The PDK used here is ASAP7 with modified .lib files: the timing, capacitance and power values were changed, while the .lef, .gds and wire RC files are unchanged. All results below are for the modified .lib, and differ from what the original PDK gives.

--- src/rtl/afisare_pkg.sv ---
// Shared types and helpers for the afisare display feeder.
package afisare_pkg;

    typedef enum logic [1:0] {
        ST_IDLE    = 2'd0,
        ST_PRESENT = 2'd1,
        ST_HOLD    = 2'd2,
        ST_DONE    = 2'd3
    } state_e;

    localparam int DEF_WIDTH       = 32;
    localparam int DEF_DEPTH       = 10;
    localparam int DEF_HOLD_CYCLES = 4;

    // Bits needed to index n entries (at least one bit).
    function automatic int idx_width(input int n);
        return (n > 1) ? $clog2(n) : 1;
    endfunction

endpackage

--- src/rtl/afisare_word_mem.sv ---
// Word buffer for the afisare feeder: synchronous write, combinational read.
module afisare_word_mem
    import afisare_pkg::*;
#(
    parameter int WIDTH = DEF_WIDTH,
    parameter int DEPTH = DEF_DEPTH,
    localparam int PTR_W = idx_width(DEPTH)
) (
    input  logic             clk,
    input  logic             we_i,
    input  logic [PTR_W-1:0] waddr_i,
    input  logic [WIDTH-1:0] wdata_i,
    input  logic [PTR_W-1:0] raddr_i,
    output logic [WIDTH-1:0] rdata_o
);

    localparam logic [PTR_W-1:0] LAST_IDX = PTR_W'(DEPTH - 1);

    logic [WIDTH-1:0] mem_q [DEPTH];

    // Contents are don't-care after reset, so no reset on the array.
    always_ff @(posedge clk) begin
        if (we_i && (waddr_i <= LAST_IDX)) begin
            mem_q[waddr_i] <= wdata_i;
        end
    end

    // Out-of-range indices read as zero instead of indexing past the array.
    always_comb begin
        rdata_o = '0;
        if (raddr_i <= LAST_IDX) begin
            rdata_o = mem_q[raddr_i];
        end
    end

endmodule

--- src/rtl/afisare_feeder.sv ---
// afisare_feeder: buffers up to DEPTH words and plays them out to the display
// over out_valid/out_ready, dwelling HOLD_CYCLES clocks after each accepted word.
// Optional macro AFISARE_FEEDER_LOOP_EN adds a 'loop' input that wraps playback.
//
// state      | meaning
// -----------+-------------------------------------------------------------
// ST_IDLE    | accept loads / clear, wait for start
// ST_PRESENT | out_valid high with mem[rd_ptr], wait for out_ready
// ST_HOLD    | word accepted, dwell counter running, out_data held
// ST_DONE    | one-cycle done pulse, then back to idle
module afisare_feeder
    import afisare_pkg::*;
#(
    parameter int WIDTH       = DEF_WIDTH,
    parameter int DEPTH       = DEF_DEPTH,
    parameter int HOLD_CYCLES = DEF_HOLD_CYCLES
) (
    input  logic                       clk,
    input  logic                       rst_n,
    input  logic                       clr,
    input  logic                       wr_en,
    input  logic [WIDTH-1:0]           wr_data,
    input  logic                       start,
    input  logic                       stop,
`ifdef AFISARE_FEEDER_LOOP_EN
    input  logic                       loop,
`endif
    output logic [WIDTH-1:0]           out_data,
    output logic                       out_valid,
    input  logic                       out_ready,
    output logic                       busy,
    output logic                       done,
    output logic [$clog2(DEPTH+1)-1:0] count,
    output logic                       overflow
);

    localparam int PTR_W  = idx_width(DEPTH);
    localparam int CNT_W  = $clog2(DEPTH + 1);
    localparam int HOLD_W = idx_width(HOLD_CYCLES);

    localparam logic [CNT_W-1:0]  FULL      = CNT_W'(DEPTH);
    localparam logic [HOLD_W-1:0] HOLD_LOAD = HOLD_W'(HOLD_CYCLES - 1);

    state_e            state_q, state_d;
    logic [PTR_W-1:0]  rd_ptr_q, rd_ptr_d, ptr_next;
    logic [HOLD_W-1:0] hold_q, hold_d;
    logic [CNT_W-1:0]  count_q, count_d, last_idx;
    logic              ovf_q, ovf_d;
    logic              out_valid_q, out_valid_d;
    logic [WIDTH-1:0]  out_data_q, out_data_d;
    logic              mem_we;
    logic [WIDTH-1:0]  mem_rdata;
    logic              is_last;
    logic              loop_en;

`ifdef AFISARE_FEEDER_LOOP_EN
    assign loop_en = loop;
`else
    assign loop_en = 1'b0;
`endif

    assign last_idx = count_q - CNT_W'(1);
    assign is_last  = (CNT_W'(rd_ptr_q) == last_idx);

    // Index of the word that would be presented next; kept out of the FSM
    // process so the memory read does not loop back through it.
    assign ptr_next = (state_q == ST_HOLD && !is_last) ? rd_ptr_q + PTR_W'(1) : '0;

    afisare_word_mem #(
        .WIDTH (WIDTH),
        .DEPTH (DEPTH)
    ) u_mem (
        .clk     (clk),
        .we_i    (mem_we),
        .waddr_i (count_q[PTR_W-1:0]),
        .wdata_i (wr_data),
        .raddr_i (ptr_next),
        .rdata_o (mem_rdata)
    );

    // Next-state, buffer bookkeeping and registered output staging.
    always_comb begin
        state_d     = state_q;
        rd_ptr_d    = rd_ptr_q;
        hold_d      = hold_q;
        count_d     = count_q;
        ovf_d       = ovf_q;
        out_valid_d = out_valid_q;
        out_data_d  = out_data_q;
        mem_we      = 1'b0;

        case (state_q)
            ST_IDLE: begin
                if (clr) begin
                    // A start alongside clr is dropped: the buffer is emptied.
                    count_d = '0;
                    ovf_d   = 1'b0;
                end else begin
                    if (wr_en) begin
                        if (count_q < FULL) begin
                            mem_we  = 1'b1;
                            count_d = count_q + CNT_W'(1);
                        end else begin
                            ovf_d = 1'b1;
                        end
                    end
                    if (start && (count_q != '0)) begin
                        rd_ptr_d    = '0;
                        out_valid_d = 1'b1;
                        out_data_d  = mem_rdata;
                        state_d     = ST_PRESENT;
                    end
                end
            end

            ST_PRESENT: begin
                if (stop) begin
                    out_valid_d = 1'b0;
                    state_d     = ST_IDLE;
                end else if (out_ready) begin
                    out_valid_d = 1'b0;
                    hold_d      = HOLD_LOAD;
                    state_d     = ST_HOLD;
                end
            end

            ST_HOLD: begin
                if (stop) begin
                    out_valid_d = 1'b0;
                    state_d     = ST_IDLE;
                end else if (hold_q != '0) begin
                    hold_d = hold_q - HOLD_W'(1);
                end else if (is_last && !loop_en) begin
                    state_d = ST_DONE;
                end else begin
                    rd_ptr_d    = ptr_next;
                    out_valid_d = 1'b1;
                    out_data_d  = mem_rdata;
                    state_d     = ST_PRESENT;
                end
            end

            ST_DONE: begin
                out_valid_d = 1'b0;
                state_d     = ST_IDLE;
            end

            default: begin
                out_valid_d = 1'b0;
                state_d     = ST_IDLE;
            end
        endcase
    end

    // State and datapath registers with asynchronous clear.
    always_ff @(posedge clk or negedge rst_n) begin
        if (!rst_n) begin
            state_q     <= ST_IDLE;
            rd_ptr_q    <= '0;
            hold_q      <= '0;
            count_q     <= '0;
            ovf_q       <= 1'b0;
            out_valid_q <= 1'b0;
            out_data_q  <= '0;
        end else begin
            state_q     <= state_d;
            rd_ptr_q    <= rd_ptr_d;
            hold_q      <= hold_d;
            count_q     <= count_d;
            ovf_q       <= ovf_d;
            out_valid_q <= out_valid_d;
            out_data_q  <= out_data_d;
        end
    end

    assign out_data  = out_data_q;
    assign out_valid = out_valid_q;
    assign busy      = (state_q != ST_IDLE);
    // A stop arriving in DONE suppresses the pulse.
    assign done      = (state_q == ST_DONE) && !stop;
    assign count     = count_q;
    assign overflow  = ovf_q;

endmodule

--- config.mk ---
export PLATFORM = asap7
export DESIGN_NAME = afisare_feeder
export DESIGN_NICKNAME = d
export VERILOG_FILES = /design/src/rtl/afisare_pkg.sv /design/src/rtl/afisare_word_mem.sv /design/src/rtl/afisare_feeder.sv
export SDC_FILE = /design/constraint.sdc
export NUM_CORES = 1
export LEC_CHECK = 0
export BC_NLDM_LIB_FILES = /design/modified/asap7sc7p5t_AO_RVT_FF_nldm_211120.lib /design/modified/asap7sc7p5t_INVBUF_RVT_FF_nldm_220122.lib /design/modified/asap7sc7p5t_OA_RVT_FF_nldm_211120.lib /design/modified/asap7sc7p5t_SIMPLE_RVT_FF_nldm_211120.lib /design/modified/asap7sc7p5t_SEQ_RVT_FF_nldm_220123.lib
export BUFFER_PORTS_ARGS = -buffer_cell BUFx4_ASAP7_75t_R
export CAP_MARGIN = 20
export CORE_UTILIZATION = 35
export CORNER = BC
export DETAILED_ROUTE_END_ITERATION = 12
export GPL_TIMING_DRIVEN = 0
export PLACE_DENSITY = 0.56
export SYNTH_ARGS = -nofsm -noshare
export SYNTH_HDL_FRONTEND = slang
export SYNTH_SLANG_ARGS = --single-unit
--- constraint.sdc ---
# times in ps, capacitances in fF
create_clock -name clk -period 540 [get_ports clk]
set_input_delay 108 -clock clk [delete_from_list [all_inputs] [get_ports clk]]
set_output_delay 108 -clock clk [all_outputs]
set_load 5 [all_outputs]
--- asap7_excerpts/config.mk ---
# From asap7/config.mk (excerpt)
# A value set with ?= is a default, which the design's own settings replace.
export DONT_USE_CELLS          = *x1p*_ASAP7* *xp*_ASAP7*
export DONT_USE_CELLS          += SDF* ICG*
export IO_PLACER_H             ?= M4
export IO_PLACER_V             ?= M5
export MIN_ROUTING_LAYER       ?= M2
export MIN_CLK_ROUTING_LAYER   ?= M4
export MAX_ROUTING_LAYER       ?= M7
--- asap7_excerpts/tech.lef ---
# From asap7/lef/asap7_tech_1x_201209.lef (excerpt)
LAYER M1
  TYPE ROUTING ;
  DIRECTION VERTICAL ;
  PITCH 0.036 ;
  WIDTH 0.018 ;
END M1
LAYER M2
  TYPE ROUTING ;
  DIRECTION HORIZONTAL ;
  WIDTH 0.018 ;
  PITCH 0.045 0.036 ;
END M2
LAYER M3
  TYPE ROUTING ;
  DIRECTION VERTICAL ;
  PITCH 0.036 ;
  WIDTH 0.018 ;
END M3
LAYER M4
  TYPE ROUTING ;
  DIRECTION HORIZONTAL ;
  PITCH 0.048 ;
  WIDTH 0.024 ;
END M4
LAYER M5
  TYPE ROUTING ;
  DIRECTION VERTICAL ;
  PITCH 0.048 ;
  WIDTH 0.024 ;
END M5
LAYER M6
  TYPE ROUTING ;
  DIRECTION HORIZONTAL ;
  PITCH 0.064 ;
  WIDTH 0.032 ;
END M6
LAYER M7
  TYPE ROUTING ;
  DIRECTION VERTICAL ;
  PITCH 0.064 ;
  WIDTH 0.032 ;
  TYPE ROUTING ;
  DIRECTION VERTICAL ;
END M7
# From asap7/lef/asap7sc7p5t_28_R_1x_220121a.lef (excerpt)
SITE asap7sc7p5t
  CLASS CORE ;
  SIZE 0.054 BY 0.270 ;
END asap7sc7p5t
--- asap7_excerpts/setRC.tcl ---
# From asap7/setRC.tcl (excerpt)
# kohm/um and fF/um, for estimates until the routed wires are extracted.
set_layer_rc -layer M2 -resistance 4.62311E-02 -capacitance 1.84542E-01
set_layer_rc -layer M3 -resistance 3.63251E-02 -capacitance 1.53955E-01
set_layer_rc -layer M4 -resistance 2.03083E-02 -capacitance 1.89434E-01
set_layer_rc -layer M5 -resistance 1.93005E-02 -capacitance 1.71593E-01
set_layer_rc -layer M6 -resistance 1.18619E-02 -capacitance 1.76146E-01
set_layer_rc -layer M7 -resistance 1.25311E-02 -capacitance 1.47030E-01
set_wire_rc -signal -resistance 3.23151E-02 -capacitance 1.73323E-01
set_wire_rc -clock -resistance 5.13971E-02 -capacitance 1.44549E-01
--- asap7_excerpts/modified/cells.lib ---
/* modified .lib (not the original values) */
/* Excerpt of the modified library that the flow read. Cells: for some kinds of gate, the type with
   the most instances after synthesis of run 1. It also covers part of the worst setup path after
   layout of run 1. Some of that path's arcs have their delay table, with only the index points near
   the path's slews and loads. Where several tables fit an arc's edges, the slowest sets its delay;
   tables that set no delay on this path are left out. The other tables are samples, cut to their
   first index points. All files have the units and conditions of the first. Everything else is left
   out. */
/* /design/modified/asap7sc7p5t_AO_RVT_FF_nldm_211120.lib (modified) */
library (asap7sc7p5t_AO_RVT_FF_nldm_211120) {
  delay_model : table_lookup;
  capacitive_load_unit (1,ff);
  leakage_power_unit : "1pW";
  time_unit : "1ps";
  voltage_unit : "1V";
  input_threshold_pct_fall : 50;
  input_threshold_pct_rise : 50;
  nom_voltage : 0.77;
  output_threshold_pct_fall : 50;
  output_threshold_pct_rise : 50;
  slew_lower_threshold_pct_fall : 10;
  slew_lower_threshold_pct_rise : 10;
  slew_upper_threshold_pct_fall : 90;
  slew_upper_threshold_pct_rise : 90;
  lu_table_template (delay_template_7x7_x1) {
    variable_1 : input_net_transition;
    variable_2 : total_output_net_capacitance;
  }
  power_lut_template (power_template_7x7_x1) {
    variable_1 : input_transition_time;
    variable_2 : total_output_net_capacitance;
  }
  cell (AO21x1_ASAP7_75t_R) {
    area : 0.08748;
    leakage_power () {
      value : 165.671;
    }
    pin (Y) {
      direction : output;
      function : "(A1 * A2) + (B)";
      internal_power () {
        related_pin : "B";
        when : "(!A1 * !A2)";
        rise_power (power_template_7x7_x1) {
          index_1 ("5, 10, 20");
          index_2 ("0.72, 1.44, 2.88");
          values ( \
            "0.191827, 0.200851, 0.208678", \
            "0.182616, 0.190042, 0.198143", \
            "0.177223, 0.183955, 0.192509" \
          );
        }
      }
    }
    pin (A1) {
      direction : input;
      capacitance : 0.874211;
    }
    pin (A2) {
      direction : input;
      capacitance : 0.894184;
    }
    pin (B) {
      direction : input;
      capacitance : 0.894593;
    }
  }
  cell (AO32x1_ASAP7_75t_R) {
    area : 0.11664;
    pin (Y) {
      direction : output;
      function : "(A1 * A2 * A3) + (B1 * B2)";
      timing () {
        related_pin : "A1";
        timing_sense : positive_unate;
        timing_type : combinational;
        when : "(A2 * A3 * B1 * !B2)";
        cell_fall (delay_template_7x7_x1) {
          index_1 ("5, 10");
          index_2 ("0.72, 1.44");
          values ( \
            "18.6782, 21.0457", \
            "19.7188, 22.0698" \
          );
        }
      }
    }
    pin (A1) {
      direction : input;
      capacitance : 0.783866;
    }
    pin (A2) {
      direction : input;
      capacitance : 0.662329;
    }
    pin (A3) {
      direction : input;
      capacitance : 0.729602;
    }
    pin (B1) {
      direction : input;
      capacitance : 0.685132;
    }
    pin (B2) {
      direction : input;
      capacitance : 0.624755;
    }
  }
}
/* /design/modified/asap7sc7p5t_INVBUF_RVT_FF_nldm_220122.lib (modified) */
library (asap7sc7p5t_INVBUF_RVT_FF_nldm_211120) {
  lu_table_template (delay_template_7x7_x1) {
    variable_1 : input_net_transition;
    variable_2 : total_output_net_capacitance;
  }
  cell (BUFx2_ASAP7_75t_R) {
    area : 0.0729;
    leakage_power () {
      value : 127.859;
    }
    pin (Y) {
      direction : output;
      function : "A";
    }
    pin (A) {
      direction : input;
      capacitance : 0.813629;
    }
  }
  cell (BUFx3_ASAP7_75t_R) {
    area : 0.08748;
    pin (Y) {
      direction : output;
      function : "A";
      timing () {
        related_pin : "A";
        timing_sense : positive_unate;
        timing_type : combinational;
        cell_rise (delay_template_7x7_x1) {
          index_1 ("20, 40, 80");
          index_2 ("5.76, 11.52, 23.04, 46.08");
          values ( \
            "27.1246, 34.1258, 47.808, 74.947", \
            "32.0005, 39.1245, 52.7461, 79.8995", \
            "38.3956, 45.5468, 59.2502, 86.4098" \
          );
        }
      }
    }
    pin (A) {
      direction : input;
      capacitance : 0.977853;
    }
  }
  cell (INVx1_ASAP7_75t_R) {
    area : 0.04374;
    leakage_power () {
      value : 53.8167;
    }
    pin (Y) {
      direction : output;
      function : "!A";
    }
    pin (A) {
      direction : input;
      capacitance : 0.923017;
    }
  }
  cell (INVx2_ASAP7_75t_R) {
    area : 0.05832;
    pin (Y) {
      direction : output;
      function : "!A";
      timing () {
        related_pin : "A";
        timing_sense : negative_unate;
        timing_type : combinational;
        cell_fall (delay_template_7x7_x1) {
          index_1 ("40, 80");
          index_2 ("11.52, 23.04, 46.08");
          values ( \
            "45.0641, 68.2248, 112.418", \
            "59.0447, 88.2329, 134.009" \
          );
        }
      }
    }
    pin (A) {
      direction : input;
      capacitance : 1.78261;
    }
  }
}
/* /design/modified/asap7sc7p5t_OA_RVT_FF_nldm_211120.lib (modified) */
library (asap7sc7p5t_OA_RVT_FF_nldm_211120) {
  lu_table_template (delay_template_7x7_x1) {
    variable_1 : input_net_transition;
    variable_2 : total_output_net_capacitance;
  }
  cell (OA21x2_ASAP7_75t_R) {
    area : 0.10206;
    leakage_power () {
      value : 243.89;
    }
    pin (Y) {
      direction : output;
      function : "(A1 * B) + (A2 * B)";
    }
    pin (A1) {
      direction : input;
      capacitance : 0.735845;
    }
    pin (A2) {
      direction : input;
      capacitance : 0.771703;
    }
    pin (B) {
      direction : input;
      capacitance : 0.757222;
    }
  }
  cell (OA31x2_ASAP7_75t_R) {
    area : 0.2187;
    pin (Y) {
      direction : output;
      function : "(A1 * B1) + (A2 * B1) + (A3 * B1)";
      timing () {
        related_pin : "A1";
        timing_sense : positive_unate;
        timing_type : combinational;
        cell_fall (delay_template_7x7_x1) {
          index_1 ("10, 20, 40");
          index_2 ("5.76, 11.52");
          values ( \
            "23.6392, 30.5651", \
            "25.1662, 32.1028", \
            "27.5459, 34.5434" \
          );
        }
      }
    }
    pin (A1) {
      direction : input;
      capacitance : 1.16246;
    }
    pin (A2) {
      direction : input;
      capacitance : 1.16759;
    }
    pin (A3) {
      direction : input;
      capacitance : 1.37884;
    }
    pin (B1) {
      direction : input;
      capacitance : 0.661835;
    }
  }
}
/* /design/modified/asap7sc7p5t_SIMPLE_RVT_FF_nldm_211120.lib (modified) */
library (asap7sc7p5t_SIMPLE_RVT_FF_nldm_250407) {
  lu_table_template (delay_template_7x7) {
    variable_1 : input_net_transition;
    variable_2 : total_output_net_capacitance;
  }
  power_lut_template (power_template_7x7) {
    variable_1 : input_transition_time;
    variable_2 : total_output_net_capacitance;
  }
  cell (AND2x2_ASAP7_75t_R) {
    area : 0.08748;
    cell_leakage_power : 116.979;
    leakage_power () {
      value : 116.979;
    }
    pin (Y) {
      direction : output;
      function : "(A * B)";
      timing () {
        related_pin : "A";
        timing_sense : positive_unate;
        timing_type : combinational;
        cell_rise (delay_template_7x7) {
          index_1 ("5, 10, 20");
          index_2 ("1.44, 2.88");
          values ( \
            "17.0054, 19.9172", \
            "18.1404, 21.0495", \
            "20.1661, 23.0906" \
          );
        }
      }
    }
    pin (A) {
      direction : input;
      capacitance : 0.820014;
    }
    pin (B) {
      direction : input;
      capacitance : 0.836666;
    }
  }
  cell (NAND2x1_ASAP7_75t_R) {
    area : 0.08748;
    cell_leakage_power : 80.3251;
    leakage_power () {
      value : 80.3251;
    }
    pin (Y) {
      direction : output;
      function : "(!A) + (!B)";
    }
    pin (A) {
      direction : input;
      capacitance : 1.34872;
    }
    pin (B) {
      direction : input;
      capacitance : 1.35069;
    }
  }
  cell (NAND2x2_ASAP7_75t_R) {
    area : 0.1458;
    pin (Y) {
      direction : output;
      function : "(!A) + (!B)";
      timing () {
        related_pin : "A";
        timing_sense : negative_unate;
        timing_type : combinational;
        cell_rise (delay_template_7x7) {
          index_1 ("10, 20, 40, 80");
          index_2 ("2.88, 5.76");
          values ( \
            "20.2537, 27.2694", \
            "26.0857, 33.4051", \
            "34.7139, 44.2585", \
            "47.2586, 59.8059" \
          );
        }
      }
    }
    pin (A) {
      direction : input;
      capacitance : 2.62386;
    }
    pin (B) {
      direction : input;
      capacitance : 2.7772;
    }
  }
  cell (NOR2x1_ASAP7_75t_R) {
    area : 0.08748;
    cell_leakage_power : 43.5793;
    leakage_power () {
      value : 43.5793;
    }
    pin (Y) {
      direction : output;
      function : "(!A * !B)";
      timing () {
        related_pin : "A";
        timing_sense : negative_unate;
        timing_type : combinational;
        cell_rise (delay_template_7x7) {
          index_1 ("5, 10");
          index_2 ("0.72, 1.44, 2.88");
          values ( \
            "9.40427, 12.0226, 17.1436", \
            "11.0935, 13.7954, 18.942" \
          );
        }
      }
      internal_power () {
        related_pin : "B";
        rise_power (power_template_7x7) {
          index_1 ("5, 10");
          index_2 ("0.72, 1.44");
          values ( \
            "0.512844, 0.524696", \
            "0.499667, 0.509495" \
          );
        }
      }
    }
    pin (A) {
      direction : input;
      capacitance : 1.35091;
    }
    pin (B) {
      direction : input;
      capacitance : 1.3692;
    }
  }
  cell (OR3x1_ASAP7_75t_R) {
    area : 0.08748;
    cell_leakage_power : 153.622;
    leakage_power () {
      value : 153.622;
    }
    pin (Y) {
      direction : output;
      function : "(A) + (B) + (C)";
      timing () {
        related_pin : "A";
        timing_sense : positive_unate;
        timing_type : combinational;
        cell_rise (delay_template_7x7) {
          index_1 ("5, 10");
          index_2 ("0.72, 1.44");
          values ( \
            "12.4819, 15.0826", \
            "14.2403, 16.8443" \
          );
        }
      }
    }
    pin (A) {
      direction : input;
      capacitance : 0.908636;
    }
    pin (B) {
      direction : input;
      capacitance : 0.85233;
    }
    pin (C) {
      direction : input;
      capacitance : 0.898313;
    }
  }
  cell (TIEHIx1_ASAP7_75t_R) {
    area : 0.04374;
    cell_leakage_power : 1.47889;
    leakage_power () {
      value : 1.47889;
    }
    pin (H) {
      direction : output;
      function : "1";
    }
  }
  cell (XNOR2x2_ASAP7_75t_R) {
    area : 0.16038;
    cell_leakage_power : 196.044;
    leakage_power () {
      value : 196.044;
    }
    pin (Y) {
      direction : output;
      function : "(A * B) + (!A * !B)";
      timing () {
        related_pin : "A";
        timing_sense : non_unate;
        timing_type : combinational;
        cell_rise (delay_template_7x7) {
          index_1 ("5, 10");
          index_2 ("1.44, 2.88, 5.76");
          values ( \
            "22.6015, 25.0729, 29.5101", \
            "23.8609, 26.3382, 30.7709" \
          );
        }
      }
    }
    pin (A) {
      direction : input;
      capacitance : 1.28787;
    }
    pin (B) {
      direction : input;
      capacitance : 1.20706;
    }
  }
}
/* /design/modified/asap7sc7p5t_SEQ_RVT_FF_nldm_220123.lib (modified) */
library (asap7sc7p5t_SEQ_RVT_FF_nldm_220123) {
  lu_table_template (delay_template_7x7) {
    variable_1 : input_net_transition;
    variable_2 : total_output_net_capacitance;
  }
  power_lut_template (passive_power_template_7x1) {
    variable_1 : input_transition_time;
  }
  cell (DFFASRHQNx1_ASAP7_75t_R) {
    area : 0.37908;
    pin (QN) {
      direction : output;
      function : "IQN";
      timing () {
        related_pin : "CLK";
        timing_sense : non_unate;
        timing_type : rising_edge;
        cell_rise (delay_template_7x7) {
          index_1 ("20, 40, 80");
          index_2 ("5.76, 11.52");
          values ( \
            "74.0707, 94.3581", \
            "78.9017, 99.1808", \
            "85.2246, 105.515" \
          );
        }
      }
    }
    pin (CLK) {
      direction : input;
      capacitance : 0.659129;
    }
    pin (D) {
      direction : input;
      capacitance : 0.816692;
    }
    pin (RESETN) {
      direction : input;
      capacitance : 1.05181;
    }
    pin (SETN) {
      direction : input;
      capacitance : 1.52544;
    }
    ff (IQN,IQNN) {
      clear : "!SETN";
      clocked_on : "CLK";
      next_state : "!D";
      preset : "!RESETN";
    }
  }
  cell (DFFHQNx1_ASAP7_75t_R) {
    area : 0.2916;
    leakage_power () {
      value : 218.512;
    }
    pin (QN) {
      direction : output;
      function : "IQN";
    }
    pin (CLK) {
      direction : input;
      capacitance : 0.683833;
      internal_power () {
        when : "(!D * !QN)";
        fall_power (passive_power_template_7x1) {
          index_1 ("5, 10, 20");
          values ( \
            "0.897824, 0.890577, 0.884126" \
          );
        }
      }
    }
    pin (D) {
      direction : input;
      capacitance : 0.813968;
    }
    ff (IQN,IQNN) {
      clocked_on : "CLK";
      next_state : "!D";
    }
  }
}
(results with the modified .lib)
# The excerpt's cells in the synthesized netlist of run 1
synth_cells_by_type:
  columns: ["lib_cell", "n", "total_area_um2"]
  rows:
  - ["AO21x1", 394, 34.467]
  - ["NOR2x1", 354, 30.968]
  - ["DFFHQNx1", 320, 93.312]
  - ["BUFx2", 155, 11.300]
  - ["NAND2x1", 99, 8.661]
  - ["INVx1", 94, 4.112]
  - ["OA21x2", 86, 8.777]
  - ["AND2x2", 84, 7.348]
  - ["OR3x1", 61, 5.336]
  - ["DFFASRHQNx1", 46, 17.438]
  - ["AO32x1", 36, 4.199]
  - ["BUFx3", 17, 1.487]
  - ["XNOR2x2", 6, 0.962]
  - ["INVx2", 3, 0.175]
  - ["OA31x2", 1, 0.219]
  - ["NAND2x2", 1, 0.146]
  - ["TIEHIx1", 1, 0.044]
  - ["types not in the excerpt (21)", 170, 20.616]
  - ["all cells", 1928, 249.566]

# Worst setup path after layout of run 1, arc by arc
# Loads are pin plus wire capacitance. Wire resistance can move a delay away from a plain table lookup.
layout_launch:
  kind: "flip-flop to flip-flop"
  launch_clk_at_ps: 104.6
layout_path_arcs:
  columns: ["lib_cell", "pins", "edge_in_out", "wire_delay_in_ps", "in_slew_ps", "fanout", "output_load_fF", "arc_delay_ps"]
  rows:
  - ["DFFASRHQNx1", "CLK -> QN", "rise -> rise", 0.0, 25.7, 5, 7.14, 79.5]
  - ["INVx2", "A -> Y", "rise -> fall", 1.6, 65.8, 10, 11.73, 52.9]
  - ["OA211x2", "B -> Y", "fall -> fall", 0.5, 74.2, 1, 1.29, 44.4]
  - ["OA31x2", "A1 -> Y", "fall -> fall", 0.1, 11.6, 8, 10.62, 28.4]
  - ["NAND2x2", "A -> Y", "fall -> rise", 2.4, 34.0, 5, 4.93, 38.2]
  - ["BUFx3", "A -> Y", "rise -> rise", 0.7, 45.3, 10, 13.23, 40.1]
  - ["AOI211x1", "A1 -> Y", "rise -> fall", 0.4, 43.0, 5, 6.44, 40.4]
  - ["BUFx2", "A -> Y", "fall -> fall", 1.4, 69.4, 10, 13.94, 56.6]
  - ["OA21x2", "B -> Y", "fall -> fall", 6.0, 57.9, 1, 0.90, 22.6]
  - ["AO32x1", "A1 -> Y", "fall -> fall", 0.0, 7.2, 1, 0.85, 19.5]
layout_path_end:
  arrival_ps: 540.5
  t_required_ps: 634.0
  slack_ps: 93.4

(results with the modified .lib)
==> results of run 1 <==
[worst max-delay path: cells and delay by family, from the launching register on]
family	cells	cell delay, ps
buffers and inverters	3	150
AO/OA/AOI/OAI	5	155
AND/OR/NAND/NOR	1	38
flip-flops	1	80
[layout by cell type (no fill, tap or decap), types with 36 or more instances in the layout]
| cell | instances |
|---|---|
| AO32x1 | 36 |
| OA21x2 | 86 |
| AND3x1 | 53 |
| AO21x1 | 394 |
| OAI22x1 | 52 |
| INVx1 | 94 |
| BUFx4 | 46 |
| BUFx2 | 157 |
| NAND2x1 | 99 |
| AND2x2 | 84 |
| DFFHQNx1 | 320 |
| OR3x1 | 61 |
| NOR2x1 | 354 |
| TIEHIx1 | 46 |
| DFFASRHQNx1 | 46 |
[per-stage QoR]
step	total power, mW	setup WS [ps]	cell area (µm²)	cells
2_1_floorplan	4.35	171	252	1973
6_report	5.67	93.4	271	2297
3_5_place_dp	4.77	114	263	2265
3_3_place_gp	4.77	113	263	2265
5_1_grt	5.79	93.0	271	2297
4_1_cts	5.66	103	271	2297
[worst min path at each step]
stage                          from      endpoint  slack (ps)  cells after the start
after floorplan           out_valid     out_valid          49                      1
final                         rst_n  out_data[29]          21                      1
after global routing          rst_n  out_data[29]          24                      1
after detailed placement  out_valid     out_valid          51                      1
after global placement    out_valid     out_valid          51                      1
after CTS                       clr      count[2]          25                      3
[kinds of logic after synthesis]
logic type	share of synthesized area (%)
AO/OA/AOI/OAI	23.7
XOR/XNOR	0.578
buffers and inverters	7.06
flip-flops	44.4
other	0.0175
AND/OR/NAND/NOR	24.3
[layout make-up]
type | count | area [µm²] | area share (%)
buffer | 175 | 13.2 | 4.87
clock buffer | 27 | 7.03 | 2.59
clock inverter | 5 | 0.437 | 0.161
inverter | 99 | 4.43 | 1.64
multi-input combinational | 1287 | 121 | 44.7
sequential | 366 | 111 | 40.9
tap | 246 | 7.17 | 2.65
tie | 46 | 2.01 | 0.743
timing repair buffer | 46 | 4.69 | 1.73
[sequential cells by signal (all words and copies together) (netlist names)]
register     flops
count            4
hold_q           2
out_data        32
out_valid        1
overflow         1
rd_ptr_q         4
state_q          2
u_mem.mem_q    320
[metal layers]
layer,track usage (%),routed length [µm],up-vias
M4,2.18,605,97
M3,20.4,3420,1035
M7,0,0,-
M2,25.0,3010,10300
M5,1.65,167,2
M1,-,-,6600
M6,0,4,0
[power by group]
group / switching (mW) / leakage (nW) / internal [mW]
Sequential: 0.303 / 69.1 / 1.93
Combinational: 1.25 / 173 / 1.25
Clock: 0.458 / 10.7 / 0.474
Total: 2.01 / 252 / 3.66
==> impl_summary.txt, run 1 <==
----------------------------------------------------
[Timing]
  Maximum clock frequency ... 2.24 GHz
  Worst Max-Slew Pin Slew ... 227 ps
  Final worst hold slack ... 21.4 ps
  Min cycle time layout ... 447 ps
  Period utilisation layout ... 82.7%
  Worst-case clock skew ... 14.1 ps
  Number of endpoints with negative hold slack in the final report ... 0
  Final Slew Violations ... 0
  RSZ-0062 raised after global routing ... no
  Aggregate negative setup slack ... 0 ps
  Slew headroom ... 29.2%
  Number of setup violations in the final report ... 0

[Hold path]
  Path category of the worst min-delay check ... input port to async pin

[CTS]
  CTS clock-pin slew for the worst setup and hold paths ... 26 ps
  Number of CTS-inserted buffers ... 18
  Maximum clock insertion buffer count ... 3
  Clk root buf ... BUFx8
  Hold Buf Count CTS ... 0
  Clock tree from TritonCTS ... built
  Maximum level of the CTS H-tree ... 1
  Post-CTS setup buffer count ... 0
  Clk Latency, worst-skew pair ... 105 ps
  TritonCTS Sinks ... 366
  Count of instances resized after the clock tree is built ... 0

[Synthesis]
  Dominant cell type by area after synthesis ... DFFHQNx1
  Ys async rst share ... 12.6%
  Fraction of the yosys area taken by sequential cells ... 44.4%
  Post-synthesis instance total ... 1928
  Top cell type's share of synthesized area ... 37.4%
  #FFs+latches synth ... 366
  Cell area after technology mapping ... 250 µm²
  Post-Synthesis Mean Instance Area ... 0.129 µm²
  Unique masters post-synth ... 38
  Yosys warnings ... 1
  Most used standard cell by instance count after synthesis ... AO21x1
  Largest cells by area after synthesis ... DFFHQNx1 37%, AO21x1 14%, NOR2x1 12%
  Post-synth top flop ... DFFHQNx1
  Ranking of synthesized cells by instance count ... 394 x AO21x1, 354 x NOR2x1, 320 x DFFHQNx1

[Detailed routing]
  Post-detailed-route DRC marker count ... 0
  Final wirelength ... 7.20 mm
  Post-DR vias/cell ... 7.86
  Iteration-0 DRC count of the detailed router ... 373
  Initial DRT Pass Iterations ... 4
  DR WL/cell ... 3.13 µm
  Via count ... 18100
  Post-DRT Antenna Nets ... 0

[Run status]
  Outcome ... complete, no violations

[Setup path]
  Startpoint of the worst register-to-register path ... rd_ptr_q[0]
  Delay of the slowest cell on the worst path ... 80 ps
  R2r endpoint ... out_data[16]
  CP arrival ... 541 ps
  Worst setup path start ... rd_ptr_q[0]
  Cell depth of the worst flop-to-flop path ... 9
  Crit path cell chain ... INVx2 -> OA211x2 -> OA31x2 -> NAND2x2 -> BUFx3 -> AOI211x1 -> BUFx2 -> OA21x2 -> AO32x1
  R2R setup slack ... 93 ps
  Slowest CP cell ... DFFASRHQNx1
  Critical path fanouts, max ... 10
  CP endpoint ... out_data[16]
  Crit Path Category ... flop to flop
  Sort of element at the end of the critical path ... flop
  Kind of start point of the critical path ... flop
  Required time at the endpoint of the critical path ... 634 ps

[Floorplan]
  Die outline area ... 824 µm²
  CORE AREA ... 706 µm²
  Initial core utilization ... 35.4%
  Height of the chip ... 28.7 µm
  Number of ports placed on the die boundary ... 79
  Placement row count ... 98
  Width of the die ... 28.7 µm

[Layout]
  Fill cell count ... 3426
  Ratio of cells with drive above 1 in the final layout ... 22.1%
  Synthesis-to-layout area growth ... 8.54%
  Share of the core filled with cells ... 38.4%
  Total Nets Final ... 2078
  Number of diodes ... 0

[Global routing]
  Via count of the first global-routing pass ... 15600
  Global-route wire length before repair ... 10.1 mm
  Leftover overflow at the end of global routing ... 0
  Largest net degree at the start of global routing ... 47
  Total global routing track utilization ... 10.1%

[Pwr]
  Worst-case vdd ir drop ... 7.83 mV
  Total power divided by cell area ... 20900 nW/µm²
  Static Leakage ... 252 nW

[Run]
  Count of max-cap constraint violations ... 0

[Placed design]
  Port Buf Inserts ... 46
  Placer congestion estimate ... 0.596
  HPWL reported at the end of detailed placement ... 5.06 mm

----------------------------------------------------
Note: power is estimated with default switching activity, not from simulation.
==> inputs of run 2 (changes only) <==
--- a/config.mk
+++ b/config.mk
@@ -5,6 +5,7 @@
 export SDC_FILE = /design/constraint.sdc
 export NUM_CORES = 1
 export LEC_CHECK = 0
+export ABC_AREA = 1
 export BC_NLDM_LIB_FILES = /design/modified/asap7sc7p5t_AO_RVT_FF_nldm_211120.lib /design/modified/asap7sc7p5t_INVBUF_RVT_FF_nldm_220122.lib /design/modified/asap7sc7p5t_OA_RVT_FF_nldm_211120.lib /design/modified/asap7sc7p5t_SIMPLE_RVT_FF_nldm_211120.lib /design/modified/asap7sc7p5t_SEQ_RVT_FF_nldm_220123.lib
 export BUFFER_PORTS_ARGS = -buffer_cell BUFx4_ASAP7_75t_R
 export CAP_MARGIN = 20
@@ -12,7 +13,7 @@
 export CORNER = BC
 export DETAILED_ROUTE_END_ITERATION = 12
 export GPL_TIMING_DRIVEN = 0
-export PLACE_DENSITY = 0.56
+export PLACE_DENSITY = 0.58
 export SYNTH_ARGS = -nofsm -noshare
 export SYNTH_HDL_FRONTEND = slang
 export SYNTH_SLANG_ARGS = --single-unit
==> constraint.sdc (replaced) <==
# times in ps, capacitances in fF
create_clock -name clk -period 406 [get_ports clk]
set_input_delay 81.2 -clock clk [delete_from_list [all_inputs] [get_ports clk]]
set_output_delay 81.2 -clock clk [all_outputs]
set_load 5 [all_outputs]
(results with the modified .lib)
==> impl_summary.txt, run 2 <==
----------------------------------------------------
[Floorplan]
  Initial core utilization ... 35.5% (was 35.4%)
  Die outline area ... 860 µm² (was 824 µm²)
  Height of the chip ... 29.3 µm (was 28.7 µm)
  Placement row count ... 100 (was 98)
  CORE AREA ... 736 µm² (was 706 µm²)
  Width of the die ... 29.3 µm (was 28.7 µm)
  Number of ports placed on the die boundary ... 79 (unchanged)

[Layout]
  Final std cells w/o fill ... 2352 (was 2297)
  Share of the core filled with cells ... 39.3% (was 38.4%)
  Number of flip-flops under the largest register name ... 320 (unchanged)
  Highest-count cells in the layout ignoring fill and taps ... 354 x AO21x1, 320 x DFFHQNx1, 268 x NOR2x1 (was 394 x AO21x1, 354 x NOR2x1, 320 x DFFHQNx1)
  Synthesis-to-layout area growth ... 10.8% (was 8.54%)
  Number of diodes ... 0 (unchanged)
  Ratio of cells with drive above 1 in the final layout ... 22.1% (about the same)
  Top register by number of flip-flops ... u_mem.mem_q (unchanged)
  Most common cell after layout, fill and taps aside ... AO21x1 (unchanged)
  Post-layout instance area ... 290 µm² (was 271 µm²)
  Total Nets Final ... 2128 (was 2078)

[Timing]
  Min cycle time layout ... 415 ps (was 447 ps)
  Aggregate negative setup slack ... -125 ps (was 0 ps)
  Number of setup violations in the final report ... 28 (was 0)
  Final worst hold slack ... 2.14 ps (was 21.4 ps)
  Worst-case clock skew ... 13.2 ps (was 14.1 ps)
  Number of endpoints with negative hold slack in the final report ... 0 (unchanged)
  Maximum clock frequency ... 2.41 GHz (was 2.24 GHz)
  Worst Setup Slack, final ... -9.34 ps (was 93.4 ps)
  RSZ-0062 raised after global routing ... yes (was no)
  Worst Max-Slew Pin Slew ... 185 ps (was 227 ps)
  Slew headroom ... 42.1% (was 29.2%)
  Period utilisation layout ... 102% (was 82.7%)
  Final Slew Violations ... 0 (unchanged)

[Setup path]
  Kind of start point of the critical path ... flop (unchanged)
  Crit Path Category ... flop to flop (unchanged)
  CP arrival ... 506 ps (was 541 ps)
  Required time at the endpoint of the critical path ... 497 ps (was 634 ps)
  Critical path fanouts, max ... 10 (unchanged)
  Sort of element at the end of the critical path ... flop (unchanged)

[CTS]
  Clock tree from TritonCTS ... built (unchanged)
  Clk Latency, worst-skew pair ... 107 ps (was 105 ps)
  Clk root buf ... BUFx8 (unchanged)
  TritonCTS Sinks ... 366 (unchanged)
  CTS clock-pin slew for the worst setup and hold paths ... 26 ps (about the same)
  Maximum clock insertion buffer count ... 3 (unchanged)
  Maximum level of the CTS H-tree ... 1 (unchanged)
  Number of CTS-inserted buffers ... 18 (unchanged)

[Detailed routing]
  DR WL/cell ... 3.20 µm (was 3.13 µm)
  Final wirelength ... 7.52 mm (was 7.20 mm)
  Post-detailed-route DRC marker count ... 0 (unchanged)
  Initial DRT Pass Iterations ... 4 (unchanged)
  Post-DR vias/cell ... 7.87 (was 7.86)
  Post-DRT Antenna Nets ... 0 (unchanged)
  Iteration-0 DRC count of the detailed router ... 336 (was 373)
  Via count ... 18500 (was 18100)

[Placed design]
  Count of placed standard cells including taps ... 2297 (was 2265)
  HPWL reported at the end of detailed placement ... 5.22 mm (was 5.06 mm)
  Pre-CTS setup slack ... -69.9 ps (was 114 ps)
  Port Buf Inserts ... 46 (unchanged)
  Placed Instance Area ... 275 µm² (was 263 µm²)
  Placer congestion estimate ... 0.596 (about the same)

[Synthesis]
  Post-Synthesis Mean Instance Area ... 0.134 µm² (was 0.129 µm²)
  Post-synth top flop ... DFFHQNx1 (unchanged)
  Most used standard cell by instance count after synthesis ... AO21x1 (unchanged)
  Top cell type's share of synthesized area ... 35.7% (was 37.4%)
  Yosys warnings ... 1 (unchanged)
  Fraction of the yosys area taken by sequential cells ... 42.4% (was 44.4%)
  Post-synthesis instance total ... 1955 (was 1928)
  Unique masters post-synth ... 34 (was 38)
  Largest cells by area after synthesis ... DFFHQNx1 36%, AO21x1 12%, NOR2x1 9.0% (was DFFHQNx1 37%, AO21x1 14%, NOR2x1 12%)
  Ys async rst share ... 12.6% (unchanged)
  #FFs+latches synth ... 366 (unchanged)
  Cell area after technology mapping ... 261 µm² (was 250 µm²)
  Dominant cell type by area after synthesis ... DFFHQNx1 (unchanged)
  Ranking of synthesized cells by instance count ... 354 x AO21x1, 320 x DFFHQNx1, 270 x NOR2x1 (was 394 x AO21x1, 354 x NOR2x1, 320 x DFFHQNx1)

[Pwr]
  Net switching power of the design ... 3.10 mW (was 2.01 mW)
  Static Leakage ... 273 nW (was 252 nW)
  Relative contribution of combinational cells to total power ... 49.6% (was 44.2%)
  Worst-case vdd ir drop ... 8.38 mV (was 7.83 mV)
  Cell-internal power ... 4.53 mW (was 3.66 mW)
  Portion of total power attributed to sequential cells ... 34.4% (was 39.4%)
  Total power divided by cell area ... 26300 nW/µm² (was 20900 nW/µm²)
  Fraction of power spent switching nets ... 40.7% (was 35.5%)
  Clk pwr share ... 16.0% (was 16.4%)
  Total power consumption of the routed design ... 7.63 mW (was 5.67 mW)

[Global routing]
  Leftover overflow at the end of global routing ... 0 (unchanged)
  Via count of the first global-routing pass ... 16600 (was 15600)
  Largest net degree at the start of global routing ... 47 (unchanged)
  Total global routing track utilization ... 10.3% (was 10.1%)
  Global-route wire length before repair ... 10.7 mm (was 10.1 mm)

[Hold path]
  Path category of the worst min-delay check ... input port to async pin (unchanged)

[Run status]
  Violated checks ... negative setup slack
  Outcome ... complete, but fails checks (was complete, no violations)

[Run]
  Count of max-cap constraint violations ... 0 (unchanged)

----------------------------------------------------
[run 2: cell count changes in the layout (fill, tap and decap cells not counted), moves of 20 or more]
cell      previous run  this run
OAI22x1             52         0
NOR3x1               0        20
AO21x1             394       354
BUFx2              157       133
BUFx3               17        53
NAND2x2              1        27
AOI211x1            14        44
AND2x2              84        50
NAND2x1             99        57
OAI21x1              3       198
NOR2x1             354       268
AO32x1              36         1
AOI21x1              1       140
OR3x1               61         0
[run 2: kinds of logic (layout without fill, tap and decap cells)]
kind of cell              after synthesis  count (layout)  synth area share (%)
AOI/OAI and AO/OA                     825             825                  33.7
xor gates and xnor gates                6               6                 0.368
buffers and inverters                 289             390                  7.16
DFF                                   366             366                  42.4
other                                   1              46                0.0167
and+or+nand+nor                       468             468                  16.3
[run 2: worst max-delay path, stage by stage (launching register included)]
cell and delay [ps]:
DFFASRHQNx1 72, BUFx6f 30, BUFx6f 18, AO31x2 16
OAI21x1 12, XNOR2x2 28, NOR2x1 16, NAND2x1 28
AND3x1 32, BUFx6f 27, INVx8 24, BUFx12f 29
NAND2x2 31, OAI21x1 11
[run 2: final timing paths]
| path | from | endpoint | slack [ps] | depth (start not counted) |
|---|---|---|---|---|
| setup / recovery | count[0] | out_data[13] | -9 | 13 |
| hold / removal | rst_n | out_data[5] | 2 | 1 |
| setup reg to reg | count[0] | out_data[13] | -9 | 13 |
| hold reg to reg | u_mem.mem_q[0][31] | u_mem.mem_q[0][31] | 47 | 1 |
| max in group asynchronous | rst_n | out_data[15] | 356 | 1 |
| min in group clk | wr_data[25] | u_mem.mem_q[5][25] | 4 | 2 |
[run 2: power by group through the flow]
| stage | Combinational [mW] | Sequential (mW) | Clock, mW |
|---|---|---|---|
| floorplan | 2.91 | 2.68 | 0 |
| global placement | 3.46 | 2.69 | 0 |
| detailed placement | 3.47 | 2.69 | 0 |
| CTS | 3.74 | 2.62 | 1.23 |
| global route | 3.90 | 2.64 | 1.26 |
| finish | 3.78 | 2.62 | 1.22 |
[run 2: repair_timing]
item | CTS | global route
pin swaps | 10 | 12
setup buffers | 14 | 6
gates resized for setup | 122 | 18
cloned | 3 | 0
hold buffers | 1 | 0
setup endpoints to repair | 126 | 103
endpoints found under the hold margin | 1 | 0
[run 2: layout make-up]
type	instances	area, µm²
clock inverter	6	0.846
clock buffer	26	6.63
tie	46	2.01
inverter	100	4.75
sequential	366	111
tap	251	7.32
fill	3583	447
timing repair buffer	70	7.03
buffer	188	16.6
multi-input combinational	1299	134
[run 2: layer usage]
metal | up-vias | track usage, % | routed length [µm]
M5 | 2 | 2.29 | 229
M2 | 10600 | 24.4 | 2960
M4 | 122 | 2.25 | 659
M1 | 6758 | - | -
M6 | 2 | 0 | 0
M7 | - | 0 | 0
M3 | 1067 | 21.3 | 3670
==> inputs of run 3 (changes only) <==
--- a/config.mk
+++ b/config.mk
@@ -9,11 +9,11 @@
 export BC_NLDM_LIB_FILES = /design/modified/asap7sc7p5t_AO_RVT_FF_nldm_211120.lib /design/modified/asap7sc7p5t_INVBUF_RVT_FF_nldm_220122.lib /design/modified/asap7sc7p5t_OA_RVT_FF_nldm_211120.lib /design/modified/asap7sc7p5t_SIMPLE_RVT_FF_nldm_211120.lib /design/modified/asap7sc7p5t_SEQ_RVT_FF_nldm_220123.lib
 export BUFFER_PORTS_ARGS = -buffer_cell BUFx4_ASAP7_75t_R
 export CAP_MARGIN = 20
-export CORE_UTILIZATION = 35
+export CORE_UTILIZATION = 56
 export CORNER = BC
 export DETAILED_ROUTE_END_ITERATION = 12
 export GPL_TIMING_DRIVEN = 0
-export PLACE_DENSITY = 0.58
+export PLACE_DENSITY = 0.82
 export SYNTH_ARGS = -nofsm -noshare
 export SYNTH_HDL_FRONTEND = slang
 export SYNTH_SLANG_ARGS = --single-unit
(results with the modified .lib)
==> impl_summary.txt, run 3 (synthesized netlist as in run 2, its figures left out) <==
----------------------------------------------------
[Floorplan]
  Die outline area ... 557 µm² (was 860 µm²)
  Width of the die ... 23.6 µm (was 29.3 µm)
  Number of ports placed on the die boundary ... 79 (unchanged)
  Height of the chip ... 23.6 µm (was 29.3 µm)
  Placement row count ... 79 (was 100)
  CORE AREA ... 460 µm² (was 736 µm²)
  Initial core utilization ... 56.9% (was 35.5%)

[Global routing]
  Total global routing track utilization ... 14.0% (was 10.3%)
  Via count of the first global-routing pass ... 16700 (was 16600)
  Leftover overflow at the end of global routing ... 0 (unchanged)
  Largest net degree at the start of global routing ... 47 (unchanged)
  Global-route wire length before repair ... 9.74 mm (was 10.7 mm)

[Pwr]
  Total power consumption of the routed design ... 7.53 mW (was 7.63 mW)
  Worst-case vdd ir drop ... 16.3 mV (was 8.38 mV)
  Total power divided by cell area ... 26300 nW/µm² (about the same)
  Static Leakage ... 273 nW (about the same)

[Timing]
  Slew headroom ... 42.2% (was 42.1%)
  Worst Setup Slack, final ... -4.55 ps (was -9.34 ps)
  Final Slew Violations ... 0 (unchanged)
  RSZ-0062 raised after global routing ... yes (unchanged)
  Final worst hold slack ... 7.58 ps (was 2.14 ps)
  Period utilisation layout ... 101% (was 102%)
  Maximum clock frequency ... 2.44 GHz (was 2.41 GHz)
  Worst Max-Slew Pin Slew ... 185 ps (about the same)
  Aggregate negative setup slack ... -12.8 ps (was -125 ps)
  Min cycle time layout ... 411 ps (was 415 ps)
  Number of setup violations in the final report ... 7 (was 28)
  Worst-case clock skew ... 14.9 ps (was 13.2 ps)
  Number of endpoints with negative hold slack in the final report ... 0 (unchanged)

[CTS]
  Clk Latency, worst-skew pair ... 106 ps (was 107 ps)
  TritonCTS Sinks ... 366 (unchanged)
  CTS clock-pin slew for the worst setup and hold paths ... 31 ps (was 26 ps)
  Clock tree from TritonCTS ... built (unchanged)
  Maximum level of the CTS H-tree ... 1 (unchanged)
  Number of CTS-inserted buffers ... 17 (was 18)
  Maximum clock insertion buffer count ... 3 (unchanged)
  Clk root buf ... BUFx8 (unchanged)

[Run status]
  Violated checks ... negative setup slack (unchanged)
  Outcome ... complete, but fails checks (unchanged)

[Layout]
  Highest-count cells in the layout ignoring fill and taps ... 354 x AO21x1, 320 x DFFHQNx1, 267 x NOR2x1 (was 354 x AO21x1, 320 x DFFHQNx1, 268 x NOR2x1)
  Post-layout instance area ... 287 µm² (was 290 µm²)
  Combined area of the multi-input logic cells ... 134 µm² (about the same)
  Final std cells w/o fill ... 2261 (was 2352)
  Total Nets Final ... 2132 (was 2128)
  Fill cell count ... 2255 (was 3583)
  Ratio of cells with drive above 1 in the final layout ... 22.4% (was 22.1%)
  Top register by number of flip-flops ... u_mem.mem_q (unchanged)
  Sequential cell area in the final layout ... 111 µm² (unchanged)
  Number of diodes ... 0 (unchanged)
  Number of flip-flops under the largest register name ... 320 (unchanged)
  Synthesis-to-layout area growth ... 9.70% (was 10.8%)
  Most common cell after layout, fill and taps aside ... AO21x1 (unchanged)

[Run]
  Count of max-cap constraint violations ... 0 (unchanged)

[Detailed routing]
  Final wirelength ... 6.67 mm (was 7.52 mm)
  Post-detailed-route DRC marker count ... 0 (unchanged)
  Iteration-0 DRC count of the detailed router ... 380 (was 336)
  Routed length on M4 ... 909 µm (was 659 µm)
  M2 wire length ... 2.24 mm (was 2.96 mm)
  Via count ... 18600 (was 18500)
  DR WL/cell ... 2.95 µm (was 3.20 µm)
  Length of routed M3 wiring ... 3.34 mm (was 3.67 mm)
  Post-DRT Antenna Nets ... 0 (unchanged)
  Post-DR vias/cell ... 8.24 (was 7.87)
  Initial DRT Pass Iterations ... 4 (unchanged)

[Placed design]
  Placed Instance Area ... 273 µm² (was 275 µm²)
  Placer congestion estimate ... 0.610 (was 0.596)
  HPWL reported at the end of detailed placement ... 4.67 mm (was 5.22 mm)
  Count of placed standard cells including taps ... 2204 (was 2297)
  Port Buf Inserts ... 46 (unchanged)

[Setup path]
  Sort of element at the end of the critical path ... flop (unchanged)
  Slowest CP cell ... DFFASRHQNx1 (unchanged)
  Delay of the slowest cell on the worst path ... 64 ps (was 72 ps)
  Kind of start point of the critical path ... flop (unchanged)
  Crit path max-delay family ... buffers and inverters (unchanged)
  Crit Path Category ... flop to flop (unchanged)
  Critical path fanouts, max ... 8 (was 10)
  Crit path cell chain ... BUFx3 -> AND2x4 -> INVx4 -> OAI21x1 -> XNOR2x2 -> OAI21x1 -> BUFx6f -> NOR2x2 -> INVx3 -> AO21x1 -> AND2x4 -> INVx6 -> BUFx12f -> OAI21x1 (was BUFx6f -> BUFx6f -> AO31x2 -> OAI21x1 -> XNOR2x2 -> NOR2x1 -> NAND2x1 -> AND3x1 -> BUFx6f -> INVx8 -> BUFx12f -> NAND2x2 -> OAI21x1)
  Count of buffer and inverter cells on the critical path ... 6 (was 5)
  CP arrival ... 489 ps (was 506 ps)
  Required time at the endpoint of the critical path ... 484 ps (was 497 ps)
  Dominant cell type by count on the critical path ... OAI21x1 (was BUFx6f)

[Hold path]
  Path category of the worst min-delay check ... input port to flop (was input port to async pin)

----------------------------------------------------
[run 3: worst paths after layout]
check | start | to | slack [ps] | cells after the start
worst max-delay path | count[0] | out_data[13] | -5 | 14
worst min-delay path | wr_data[2] | u_mem.mem_q[5][2] | 8 | 2
worst max register to register | count[0] | out_data[13] | -5 | 14
worst min register to register | u_mem.mem_q[0][31] | u_mem.mem_q[0][31] | 49 | 1
max in group asynchronous | rst_n | state_q[0] | 331 | 2
min in group asynchronous | rst_n | out_data[21] | 18 | 2
[run 3: where the power goes]
group | switching (mW) | internal, mW
Sequential | 0.280 | 2.35
Combinational | 2.19 | 1.62
Clock | 0.604 | 0.493
[run 3: routing by layer]
layer | share of wire [%] | up-vias | GRT usage [%]
M1 | - | 6764 | -
M2 | 34 | 10300 | 32.3
M3 | 50 | 1460 | 29.6
M4 | 14 | 136 | 3.56
M5 | 2.7 | 0 | 2.65
M6 | 0 | 0 | 0
M7 | 0 | - | 0
[run 3: area by class of cell]
class                   instances  area share, %
flip-flops and latches        366           38.6
repair buffers                 75           2.66
clock buffers                  19           1.86
well taps                     158           1.61
inverters                     100           1.66
clock inverters                10          0.376
tie cells                      46          0.702
plain buffers                 188           5.79
multi-input cells            1299           46.7
[run 3: stage by stage]
stage                     setup WS, ps  utilization, %
final                            -4.55            62.4
after global routing             -16.1            62.4
after CTS                       -0.247            61.8
after detailed placement         -49.5            59.3
after global placement           -47.3            59.3
after floorplan                   2.27               -
[run 3: what timing repair did]
action                                  4_1_cts  5_1_grt
gates resized for setup                     115       36
pin swaps                                     3       15
cloned                                        1        1
endpoints found under the setup margin      101      122
setup buffers                                 9       16
hold buffers                                  1        1
hold endpoints to repair                      1        1
